### src/rtl/mac_op_sequencer.sv
// Command sequencer upstream of the bit-line controller: launches one cell operation,
// waits for bit-line bias, then drives the timed word-line pulse and reports done/timeout.
module mac_op_sequencer #(
  parameter int unsigned PULSE_W_WR = 20,
  parameter int unsigned PULSE_W_RD = 8,
  parameter int unsigned DOWN_LEAD  = 2,
  parameter int unsigned TIMEOUT    = 64
) (
  input  logic       sys_clk,
  input  logic       sys_rst_n,
  input  logic       cmd_valid,
  output logic       cmd_ready,
  input  logic [9:0] cmd_addr,
  input  logic       cmd_write,
  input  logic       cmd_set,
  output logic       work_en,
  output logic       work_mode,
  output logic       op_mode,
  output logic [4:0] bl_addr_in,
  output logic       op_down,
  input  logic       bl_assert_en,
  output logic [4:0] wl_addr,
  output logic       wl_pulse_en,
  output logic       busy,
  output logic       done,
  output logic       err_timeout
);

  typedef enum logic [2:0] {
    ST_IDLE    = 3'd0,
    ST_LAUNCH  = 3'd1,
    ST_WAIT_BL = 3'd2,
    ST_PULSE   = 3'd3,
    ST_DRAIN   = 3'd4
  } state_t;

  localparam logic [7:0] W_WR_8    = 8'(PULSE_W_WR);
  localparam logic [7:0] W_RD_8    = 8'(PULSE_W_RD);
  localparam logic [7:0] LEAD_8    = 8'(DOWN_LEAD);
  localparam logic [7:0] TIMEOUT_8 = 8'(TIMEOUT);

  state_t     r_state;
  logic [7:0] r_tmo_cnt;
  logic [7:0] r_pulse_cnt;
  logic       r_work_en;
  logic       r_work_mode;
  logic       r_op_mode;
  logic [4:0] r_bl_addr;
  logic       r_op_down;
  logic [4:0] r_wl_addr;
  logic       r_wl_pulse_en;
  logic       r_done;
  logic       r_err_timeout;

  function automatic logic [7:0] pulse_width(input logic is_write);
    if (is_write) begin
      return W_WR_8;
    end else begin
      return W_RD_8;
    end
  endfunction

  function automatic logic in_down_zone(input logic [7:0] cnt);
    return (cnt <= LEAD_8);
  endfunction

  // Sequencer FSM; every datapath output is registered here.
  always_ff @(posedge sys_clk) begin
    if (!sys_rst_n) begin
      r_state       <= ST_IDLE;
      r_tmo_cnt     <= 8'd0;
      r_pulse_cnt   <= 8'd0;
      r_work_en     <= 1'b0;
      r_work_mode   <= 1'b0;
      r_op_mode     <= 1'b0;
      r_bl_addr     <= 5'd0;
      r_op_down     <= 1'b0;
      r_wl_addr     <= 5'd0;
      r_wl_pulse_en <= 1'b0;
      r_done        <= 1'b0;
      r_err_timeout <= 1'b0;
    end else begin
      r_work_en     <= 1'b0;
      r_done        <= 1'b0;
      r_err_timeout <= 1'b0;
      case (r_state)
        ST_IDLE: begin
          if (cmd_valid) begin
            r_bl_addr   <= cmd_addr[9:5];
            r_wl_addr   <= cmd_addr[4:0];
            r_work_mode <= cmd_write;
            r_op_mode   <= cmd_write & cmd_set;
            r_work_en   <= 1'b1;
            r_state     <= ST_LAUNCH;
          end else begin
            r_state <= ST_IDLE;
          end
        end
        ST_LAUNCH: begin
          r_tmo_cnt <= TIMEOUT_8;
          r_state   <= ST_WAIT_BL;
        end
        ST_WAIT_BL: begin
          // A zero count means the timeout strobe already went out last edge.
          if (r_tmo_cnt == 8'd0) begin
            r_state <= ST_IDLE;
          end else if (bl_assert_en) begin
            r_pulse_cnt   <= pulse_width(r_work_mode);
            r_wl_pulse_en <= 1'b1;
            r_op_down     <= in_down_zone(pulse_width(r_work_mode));
            r_state       <= ST_PULSE;
          end else begin
            r_tmo_cnt     <= r_tmo_cnt - 8'd1;
            r_err_timeout <= (r_tmo_cnt == 8'd1);
            r_state       <= ST_WAIT_BL;
          end
        end
        ST_PULSE: begin
          if (r_pulse_cnt <= 8'd1) begin
            r_wl_pulse_en <= 1'b0;
            r_op_down     <= 1'b0;
            r_done        <= 1'b1;
            r_state       <= ST_DRAIN;
          end else begin
            r_pulse_cnt <= r_pulse_cnt - 8'd1;
            r_op_down   <= in_down_zone(r_pulse_cnt - 8'd1);
            r_state     <= ST_PULSE;
          end
        end
        ST_DRAIN: begin
          r_state <= ST_IDLE;
        end
        default: begin
          r_wl_pulse_en <= 1'b0;
          r_op_down     <= 1'b0;
          r_state       <= ST_IDLE;
        end
      endcase
    end
  end

  assign cmd_ready   = (r_state == ST_IDLE);
  assign busy        = (r_state != ST_IDLE);
  assign work_en     = r_work_en;
  assign work_mode   = r_work_mode;
  assign op_mode     = r_op_mode;
  assign bl_addr_in  = r_bl_addr;
  assign op_down     = r_op_down;
  assign wl_addr     = r_wl_addr;
  assign wl_pulse_en = r_wl_pulse_en;
  assign done        = r_done;
  assign err_timeout = r_err_timeout;

endmodule

### config.mk
export PLATFORM = asap7
export DESIGN_NAME = mac_op_sequencer
export DESIGN_NICKNAME = d
export VERILOG_FILES = /design/src/rtl/mac_op_sequencer.sv
export SDC_FILE = /design/constraint.sdc
export NUM_CORES = 1
export LEC_CHECK = 0
export CELL_PAD_IN_SITES_DETAIL_PLACEMENT = 0
export CELL_PAD_IN_SITES_GLOBAL_PLACEMENT = 2
export CORE_MARGIN = 1.5
export CORE_UTILIZATION = 43
export CORNER = BC
export CTS_BUF_LIST = BUFx4_ASAP7_75t_R BUFx8_ASAP7_75t_R BUFx16f_ASAP7_75t_R
export CTS_CLUSTER_DIAMETER = 8
export DETAILED_ROUTE_END_ITERATION = 8
export DONT_BUFFER_PORTS = 1
export HOLD_SLACK_MARGIN = 10.0
export PLACE_DENSITY = 0.95
export SLEW_MARGIN = 30
export SYNTH_ARGS = -nofsm -noshare
export SYNTH_HDL_FRONTEND = slang
export SYNTH_SLANG_ARGS = --single-unit
### constraint.sdc
# times in ps, capacitances in fF
create_clock -name sys_clk -period 450 [get_ports sys_clk]
set_clock_uncertainty 15 [all_clocks]
set_input_delay 90 -clock sys_clk [delete_from_list [all_inputs] [get_ports sys_clk]]
set_output_delay 90 -clock sys_clk [all_outputs]
set_load 1 [all_outputs]
==> results.ini, run 1 <==
[synthesis]
synthCells=209
netlist_area_um2=26.03
ys_warn_count=1
ys_seq_area_frac=0.4034
ys_types=32
synth_fp_nets=225
avgSynthCellArea_um2=0.1245
synth-async-reset-ratio=0
synthFlopType=DFFHQNx1
ys_seq_elements=36

[min_path]
hold_start=r_pulse_cnt[7]$_SDFFE_PN0P_
hold_depth=1
min_to=r_pulse_cnt[7]$_SDFFE_PN0P_
hp-class=register to register

[cts]
cts_max_level=2
holdBufCountCts=0
clk-insertion-delay-late_ps=42
postCtsResizedCells=0
cts.sinks=36
root_buffer=BUFx4
cts_setup_buffers=0
clockBufferDepth=2
cts_tree=built
clkTransAtPathRegs_ps=18
cts_buffers=5

[critical_path]
start_kind=register
ff2ff_setup_slack_ps=230
endpoint_kind=output port
criticalPathCategory=register to output port
r2r-end=r_pulse_cnt[3]$_SDFFE_PN0P_
reg2reg_depth=5
r2r-start=r_tmo_cnt[0]$_SDFFE_PN0P_
crit_required_ps=345
cp_data_arrival_time_ps=147
crit_fanout=9

[flow_run]
drv_cap=0

[floorplanning]
io_pins=35
rows=28
initial_core_util=0.4458
coreArea_um2=58.38
die_height_um=10.78
die-area_um2=116.2
die_x_um=10.78

[finish]
multiInputGateArea_um2=13.03
final_nets=221
nFillCells=280
final_common_cell=DFFHQNx1
syn_to_final_growth_pct=6.220
n_antenna_cell=0
finalNonFillerCells=262
final_cell_mix=DFFHQNx1, INVx1, AND3x1
fin_area_um2=27.64
drive_gt1_frac=0.3155
regArea_um2=10.50
post-route-util=0.4735

[global_routing]
grt_max_degree=36
grt_pass1_wl_um=720
overflow=0
grt_usage=0.04905
first_global_vias=1507

[power]
p_leak_nw=17.84
powerDensity_nw_per_um2=9079
vdd_ir_drop_max_mv=1.677

[sta]
hold_violations=0
tightestPinTransition_ps=57.54
fin_crit_sh=0.5596
hold_slack_ps=25.77
tns_ps=0
slew_violations=0
rsz0062_at_grt=false
fin_crit_ps=251.8
setup_viol=0
fmax_mhz=3971
relSlewSlack=0.8202

[placed_design]
placed_area_um2=26.68
gp_congestion=0.5225
dp_hpwl_um=335.3
place_inst=254
io_buffers=0

[run_status]
outcome=complete, no violations

[route]
vias=1721
drt-total-wl_um=459
first_pass_iters=4
viasPerCell=6.569
first_iter_violations=50
ant_nets=0
post-route-drc-count=0
wl_per_cell_um=1.752

-- through the flow --
| step | power, mW | setup WS (ps) |
|---|---|---|
| 6_report | 0.2510 | 198.2 |
| 5_1_grt | 0.2581 | 192.9 |
| 4_1_cts | 0.2529 | 196.9 |
| 3_5_place_dp | 0.1632 | 232.2 |
| 3_3_place_gp | 0.1633 | 233.9 |
| 2_1_floorplan | 0.1639 | 249.2 |
-- worst max path at each step --
stage	slack, ps	end	from	cells after the start
after CTS	197	busy	r_state[2]$_SDFF_PN0_	2
after global placement	234	r_pulse_cnt[1]$_SDFFE_PN0P_	r_state[0]$_SDFF_PN0_	5
final	198	busy	r_state[2]$_SDFF_PN0_	2
after detailed placement	232	r_pulse_cnt[1]$_SDFFE_PN0P_	r_state[0]$_SDFF_PN0_	5
after global routing	193	busy	r_state[2]$_SDFF_PN0_	2
after floorplan	249	err_timeout$_SDFF_PP0_	bl_assert_en	4
-- area by class of cell --
| type | instances | area share |
|---|---|---|
| clock buffers | 6 | 0.03006 |
| clock inverters | 2 | 0.004747 |
| inverters | 34 | 0.05485 |
| multi-input cells | 128 | 0.4715 |
| flip-flops and latches | 36 | 0.3797 |
| well taps | 56 | 0.05907 |
-- state kept, by name (all words and copies together), names as in the netlist --
signal / flops
work_en: 1
r_tmo_cnt: 8
work_mode: 1
bl_addr_in: 5
op_mode: 1
wl_addr: 5
err_timeout: 1
done: 1
wl_pulse_en: 1
op_down: 1
r_state: 3
r_pulse_cnt: 8
-- cells by family (layout without fill, tap and decap cells) --
family / count (synthesis) / after routing / synth area share
AOI/OAI and AO/OA: 43 / 43 / 0.1849
xor gates and xnor gates: 3 / 3 / 0.01849
adders and majority gates: 1 / 1 / 0.005042
buffers and inverters: 45 / 42 / 0.09580
DFF: 36 / 36 / 0.4034
and+or+nand+nor: 81 / 81 / 0.2924
-- layer usage --
metal,part of all wire,vias to the layer above,wire length (um),global-route usage
M1,-,709,-,-
M2,0.42,890,192,0.1188
M3,0.42,105,195,0.08356
M4,0.12,17,54,0.02055
M5,0.037,0,17,0.01834
M6,0,0,0,0
M7,0,-,0,0
-- worst max-delay path: stages, from the launching register on --
cell and delay (ps):
DFFHQNx1 60, AND3x1 34, INVx1 11
-- cells in the mapped netlist, types with 3 or more instances --
| library cell | n | area, um^2 |
|---|---|---|
| DFFHQNx1 | 36 | 10.50 |
| INVx1 | 32 | 1.400 |
| AND3x1 | 17 | 1.487 |
| OA211x2 | 15 | 1.750 |
| OR2x2 | 14 | 1.225 |
| AND2x2 | 12 | 1.050 |
| AO21x1 | 10 | 0.8748 |
| NAND2x1 | 8 | 0.6998 |
| OR3x1 | 8 | 0.6998 |
| AND4x1 | 7 | 0.7144 |
| AO32x1 | 6 | 0.6998 |
| BUFx2 | 5 | 0.3645 |
| AND4x2 | 4 | 0.4666 |
| AOI21x1 | 4 | 0.4666 |
| BUFx3 | 4 | 0.3499 |
| OA21x2 | 4 | 0.4082 |
| NOR2x1 | 3 | 0.2624 |
| XNOR2x2 | 3 | 0.4811 |
-- where the power goes --
part           switching, mW  internal, mW  total, mW
Clock                 0.0438        0.0484     0.0922
Combinational         0.0149        0.0140     0.0290
Sequential           0.00273         0.127      0.130
Total                 0.0615         0.189      0.251
Power figures use the tool's default switching activity.
==> inputs of run 2 (changes only) <==
--- a/config.mk
+++ b/config.mk
@@ -8,14 +8,14 @@
 export CELL_PAD_IN_SITES_DETAIL_PLACEMENT = 0
 export CELL_PAD_IN_SITES_GLOBAL_PLACEMENT = 2
 export CORE_MARGIN = 1.5
-export CORE_UTILIZATION = 43
+export CORE_UTILIZATION = 39
 export CORNER = BC
 export CTS_BUF_LIST = BUFx4_ASAP7_75t_R BUFx8_ASAP7_75t_R BUFx16f_ASAP7_75t_R
 export CTS_CLUSTER_DIAMETER = 8
 export DETAILED_ROUTE_END_ITERATION = 8
 export DONT_BUFFER_PORTS = 1
 export HOLD_SLACK_MARGIN = 10.0
-export PLACE_DENSITY = 0.95
+export PLACE_DENSITY = 0.91
 export SLEW_MARGIN = 30
 export SYNTH_ARGS = -nofsm -noshare
 export SYNTH_HDL_FRONTEND = slang
==> constraint.sdc (replaced) <==
# times in ps, capacitances in fF
create_clock -name sys_clk -period 260 [get_ports sys_clk]
set_clock_uncertainty 15 [all_clocks]
set_input_delay 52 -clock sys_clk [delete_from_list [all_inputs] [get_ports sys_clk]]
set_output_delay 52 -clock sys_clk [all_outputs]
set_load 1 [all_outputs]
==> run 2 against run 1 <==
  * Wire length is 3.3% higher
  * Combinational power rose by 89%
  * Non-clock buffer count rose by 6
  * Count of clock-buffer cells in the layout up 1
  * Via count rose by 2.6%
  * Clock power rose by 61%
  * Register-to-register slack got worse by 180 ps
  * Core utilization fell by 3.4 points
  * Flip-flop and latch count stayed put
  * Critical endpoint unchanged
  * Largest cell class unchanged
==> results.ini, run 2 (same netlist as run 1, synthesis figures left out) <==
[run_status]
outcome=complete, no violations

[global_routing]
top_usage_layer=M2
grt_max_degree=16  ; -56%
grt_pass1_wl_um=775  ; +7.6%
m3_usage=0.08594  ; +0.002380
overflow=0  ; unchanged
grt_usage=0.04821  ; -0.0008413
first_global_vias=1599  ; +6.1%
m2_usage=0.1089  ; -0.009910
gr-usage-m4=0.03002  ; +0.009467

[floorplanning]
die-area_um2=124.7  ; +7.3%
die_x_um=11.17  ; +3.6%
initial_core_util=0.4076  ; -0.03818
die_height_um=11.17  ; +3.6%
rows=29  ; +3.6%
io_pins=35  ; unchanged
coreArea_um2=63.85  ; +9.4%

[cts]
root_buffer=BUFx4
cts.sinks=36  ; unchanged
cts_setup_buffers=0  ; unchanged
clkTransAtPathRegs_ps=16  ; -2 ps
cts_buffers=5  ; unchanged
cts_tree=built
clk-insertion-delay-late_ps=41  ; about the same
cts_max_level=2  ; unchanged
clockBufferDepth=2  ; unchanged

[finish]
final_cell_mix=DFFHQNx1, INVx1, AND3x1
reg_top3=r_pulse_cnt: 8 flops, r_tmo_cnt: 8 flops
nFillCells=346  ; +24%
final_common_cell=DFFHQNx1
syn_to_final_growth_pct=7.788
drive_gt1_frac=0.3318  ; +0.01622
n_antenna_cell=0  ; unchanged
finalNonFillerCells=269  ; +2.7%
post-route-util=0.4394  ; -0.03416
final_nets=227  ; +2.7%

[route]
ant_nets=0  ; unchanged
viasPerCell=6.561  ; -0.11%
post-route-drc-count=0  ; unchanged
vias=1765  ; +2.6%
drt-total-wl_um=474  ; +3.3%
wl_per_cell_um=1.762  ; +0.58%
first_iter_violations=23  ; -54%
first_pass_iters=2  ; -2

[placed_design]
dp_hpwl_um=340.2  ; +1.5%
gp_congestion=0.5215  ; -0.19%
place_inst=257  ; +1.2%
io_buffers=0  ; unchanged

[power]
powerDensity_nw_per_um2=15250  ; +68%
total_power_mw=0.4277  ; +70%
vdd_ir_drop_max_mv=3.880  ; +130%
p_leak_nw=18.12  ; +1.5%
internal_power_mw=0.3264  ; +72%
p_comb_frac=0.128  ; +0.013
switchingPower_mw=0.1013  ; +65%
seqPwrFrac=0.526  ; +0.009
clkPwrFrac=0.347  ; -0.021
switching_share=0.2368  ; -0.008289

[min_path]
hp-class=input pin to register

[critical_path]
endpoint_kind=output port
criticalPathCategory=register to output port
crit_fanout=9  ; unchanged
crit_required_ps=193  ; -152 ps
start_kind=register
cp_data_arrival_time_ps=148  ; about the same

[sta]
fin_crit_sh=0.8277
slew_violations=0  ; unchanged
rsz0062_at_grt=false
hold_violations=0  ; unchanged
tns_ps=0  ; unchanged
setup_viol=0  ; unchanged
relSlewSlack=0.8192  ; -0.001014
fin_crit_ps=215.2
fmax_mhz=4647
tightestPinTransition_ps=57.86  ; +0.3245 ps

[flow_run]
drv_cap=0  ; unchanged

run 2: final timing paths:
check	from	endpoint	slack (ps)	depth (start not counted)
max	r_state[2]$_SDFF_PN0_	busy	45	2
min	sys_rst_n	r_tmo_cnt[0]$_SDFFE_PN0P_	11	2
max reg2reg	r_state[0]$_SDFF_PN0_	r_pulse_cnt[1]$_SDFFE_PN0P_	47	5
min reg2reg	r_pulse_cnt[7]$_SDFFE_PN0P_	r_pulse_cnt[7]$_SDFFE_PN0P_	26	1
run 2: power by group through the flow:
stage                     clock network [mW]  logic [mW]  registers [mW]
after CTS                              0.150      0.0548           0.225
after detailed placement                   0      0.0508           0.232
after global routing                   0.156      0.0579           0.225
after global placement                     0      0.0509           0.232
after floorplan                            0      0.0521           0.231
final                                  0.148      0.0547           0.225
run 2: worst max-delay path, cell delays in order, from the launching register on:
cell and delay, ps:
DFFHQNx1 60, AND3x1 34, INVx1 11
run 2: layout make-up:
cell class / instances / area [um^2] / area share
well taps: 58 / 1.691 / 0.06029
repair buffers: 6 / 0.4520 / 0.01611
flip-flops and latches: 36 / 10.50 / 0.3742
inverters: 34 / 1.516 / 0.05405
multi-input cells: 128 / 13.03 / 0.4647
clock buffers: 7 / 0.8602 / 0.03067
run 2: metrics by stage:
step | hold WS [ps] | worst slack [ps] | instance area [um^2]
final | 11.46 | 44.80 | 28.05
after floorplan | 23.08 | 59.64 | 26.03
after detailed placement | 25.08 | 42.90 | 26.83
after global placement | 25.01 | 43.96 | 26.83
after global routing | 11.77 | 38.09 | 28.05
after CTS | 10.74 | 43.91 | 27.98
run 2: layer usage:
metal	up-vias	routed length, um
M7	-	0
M6	0	0
M5	0	11
M4	14	50
M3	77	205
M2	954	207
M1	720	-
run 2: repair_timing:
action                                  4_1_cts  5_1_grt
hold endpoints to repair                     14        1
hold buffers                                  4        1
gates resized for setup                       0        0
endpoints found under the setup margin        0        0
==> inputs of run 3 (changes only) <==
--- a/config.mk
+++ b/config.mk
@@ -8,14 +8,14 @@
 export CELL_PAD_IN_SITES_DETAIL_PLACEMENT = 0
 export CELL_PAD_IN_SITES_GLOBAL_PLACEMENT = 2
 export CORE_MARGIN = 1.5
-export CORE_UTILIZATION = 39
+export CORE_UTILIZATION = 36
 export CORNER = BC
 export CTS_BUF_LIST = BUFx4_ASAP7_75t_R BUFx8_ASAP7_75t_R BUFx16f_ASAP7_75t_R
 export CTS_CLUSTER_DIAMETER = 8
 export DETAILED_ROUTE_END_ITERATION = 8
 export DONT_BUFFER_PORTS = 1
 export HOLD_SLACK_MARGIN = 10.0
-export PLACE_DENSITY = 0.91
+export PLACE_DENSITY = 0.89
 export SLEW_MARGIN = 30
 export SYNTH_ARGS = -nofsm -noshare
 export SYNTH_HDL_FRONTEND = slang
==> constraint.sdc (replaced) <==
# times in ps, capacitances in fF
create_clock -name sys_clk -period 190 [get_ports sys_clk]
set_clock_uncertainty 15 [all_clocks]
set_input_delay 38 -clock sys_clk [delete_from_list [all_inputs] [get_ports sys_clk]]
set_output_delay 38 -clock sys_clk [all_outputs]
set_load 1 [all_outputs]
==> run 3 against run 2 <==
  * The run now ends with hold timing, setup timing unresolved
  * Non-clock buffer count rose by 46
  * Global-route usage rose by 0.18 points
  * Worst hold slack got worse by 30 ps
  * Critical path type is now register to register
  * Cell area rose by 18%
  * Core utilization rose by 2.8 points
  * Highest routed layer unchanged
  * Setup slack got worse by 46 ps
  * Sequential power rose by 36%
==> results.ini, run 3 (same netlist as run 1, synthesis figures left out) <==
[placed_design]
place_inst=290  ; +13%
gp_congestion=0.5191  ; -0.46%
dp_hpwl_um=370.6  ; +8.9%
io_buffers=0  ; unchanged

[cts]
cts_tree=built
cts.sinks=36  ; unchanged
cts_max_level=2  ; unchanged
holdBufCountCts=11  ; +7
clkTransAtPathRegs_ps=16  ; about the same
clockBufferDepth=2  ; unchanged
clk-insertion-delay-late_ps=42  ; about the same
cts_buffers=5  ; unchanged
root_buffer=BUFx4

[critical_path]
reg2reg_depth=6  ; +1
cp-startpoint=r_state[0]$_SDFF_PN0_
crit_fanout=4  ; -5
cp_data_arrival_time_ps=210  ; +61 ps
ff2ff_setup_slack_ps=-1  ; -48 ps
start_kind=register
r2r-start=r_state[0]$_SDFF_PN0_
criticalPathCategory=register to register
endpoint_kind=register
crit_required_ps=208  ; +15 ps

[sta]
relSlewSlack=0.9000  ; +0.08086
fmax_mhz=5230
tightestPinTransition_ps=31.99  ; -25.88 ps
hold_slack_ps=-18.85  ; -30.31 ps
hold_violations=12  ; +12
rsz0062_at_grt=true
setup_slack_ps=-1.219  ; -46.02 ps
slew_violations=0  ; unchanged
fin_crit_ps=191.2
fin_crit_sh=1.006
setup_viol=3  ; +3

[finish]
finalNonFillerCells=320  ; +19%
syn_to_final_growth_pct=27.45
regArea_um2=10.53  ; +0.28%
nFillCells=376  ; +8.7%
final_common_cell=BUFx3
n_antenna_cell=0  ; unchanged
drive_gt1_frac=0.4884  ; +0.1566
reg_top3=r_pulse_cnt: 8 flops, r_tmo_cnt: 8 flops
multiInputGateArea_um2=13.54  ; +3.9%
final_cell_mix=BUFx3, DFFHQNx1, INVx1
final_nets=273  ; +20%

[global_routing]
overflow=0  ; unchanged
grt_pass1_wl_um=880  ; +14%
grt_max_degree=36  ; +20
first_global_vias=1854  ; +16%
grt_usage=0.05004  ; +0.001830

[floorplanning]
coreArea_um2=70.96  ; +11%
die_height_um=11.50  ; +3.0%
initial_core_util=0.3668  ; -0.04087
io_pins=35  ; unchanged
die_x_um=11.50  ; +3.0%
die-area_um2=132.3  ; +6.1%
rows=31  ; +6.9%

[route]
ant_nets=0  ; unchanged
first_iter_violations=38  ; +65%
first_pass_iters=2  ; unchanged
wl_m2_um=216  ; +4.3%
drt-total-wl_um=530  ; +12%
vias=1944  ; +10%
top_layer=M5
wl_per_cell_um=1.656  ; -6.0%
post-route-drc-count=0  ; unchanged
wl_m4_um=62  ; +24%
viasPerCell=6.075  ; -7.4%
wl_m3_um=235  ; +15%

[min_path]
hold_start=sys_rst_n
hp-class=input pin to register
hold_depth=1  ; -1

[flow_run]
drv_cap=0  ; unchanged

[run_status]
outcome=complete, but fails checks
violations=hold timing, setup timing

[power]
vdd_ir_drop_max_mv=5.798  ; +49%
total_power_mw=0.6233  ; +46%
p_leak_nw=25.00  ; +38%
powerDensity_nw_per_um2=18790  ; +23%

[run 3: cell count changes in the layout (fill, tap and decap cells not counted), sizes merged]
cell,before,now
BUF,13,60
[run 3: cell type report]
class                           count  share of cell area
Multi-Input combinational cell    128              0.4084
Sequential cell                    36              0.3174
Timing Repair Buffer               52              0.1429
Tap cell                           62             0.05451
Inverter                           34             0.04791
Clock buffer                        8             0.02901
[run 3: what timing repair did]
item                       CTS  global route
setup buffers                8             3
setup endpoints to repair    3            18
resized for setup           12             1
hold endpoints to repair    34            30
pin swaps                    1             3
[run 3: final timing paths]
path                                 endpoint
hold / removal      r_tmo_cnt[5]$_SDFFE_PN0P_
setup / recovery    r_tmo_cnt[5]$_SDFFE_PN0P_
hold reg to reg   r_pulse_cnt[7]$_SDFFE_PN0P_
setup reg to reg    r_tmo_cnt[5]$_SDFFE_PN0P_
[run 3: critical path, stage by stage, from the launching register on]
cell      delay (ps)
DFFHQNx2          44
BUFx3             16
INVx3              6
OR3x1             22
OR5x1             39
XNOR2x2           24
AND3x1            18
[run 3: metrics by stage]
step / utilization / hold WS, ps / setup slack, ps / TNS (ps) / cell area, um^2
finish: 0.4674 / -18.85 / -1.219 / -2.376 / 33.17
global route: 0.4674 / -19.82 / -4.828 / -14.65 / 33.17
CTS: 0.4629 / -18.82 / -0.6937 / -1.389 / 32.85
detailed placement: 0.4210 / 23.77 / -2.008 / -5.299 / 29.87
global placement: 0.4210 / 23.45 / 0.05984 / 0 / 29.87
floorplan: - / 23.01 / -7.066 / -27.04 / 26.30
[run 3: routing by layer]
layer  up-vias  track usage
M1         813            -
M2        1024       0.1127
M3          89      0.08886
M4          18      0.03001
M5           0      0.01472
M6           0            0
M7           -            0
[run 3: power by group]
| part | internal [mW] | total (mW) | switching, mW |
|---|---|---|---|
| Combinational | 0.0543 | 0.0995 | 0.0451 |
| Clock | 0.122 | 0.218 | 0.0954 |
| Sequential | 0.301 | 0.306 | 0.00460 |
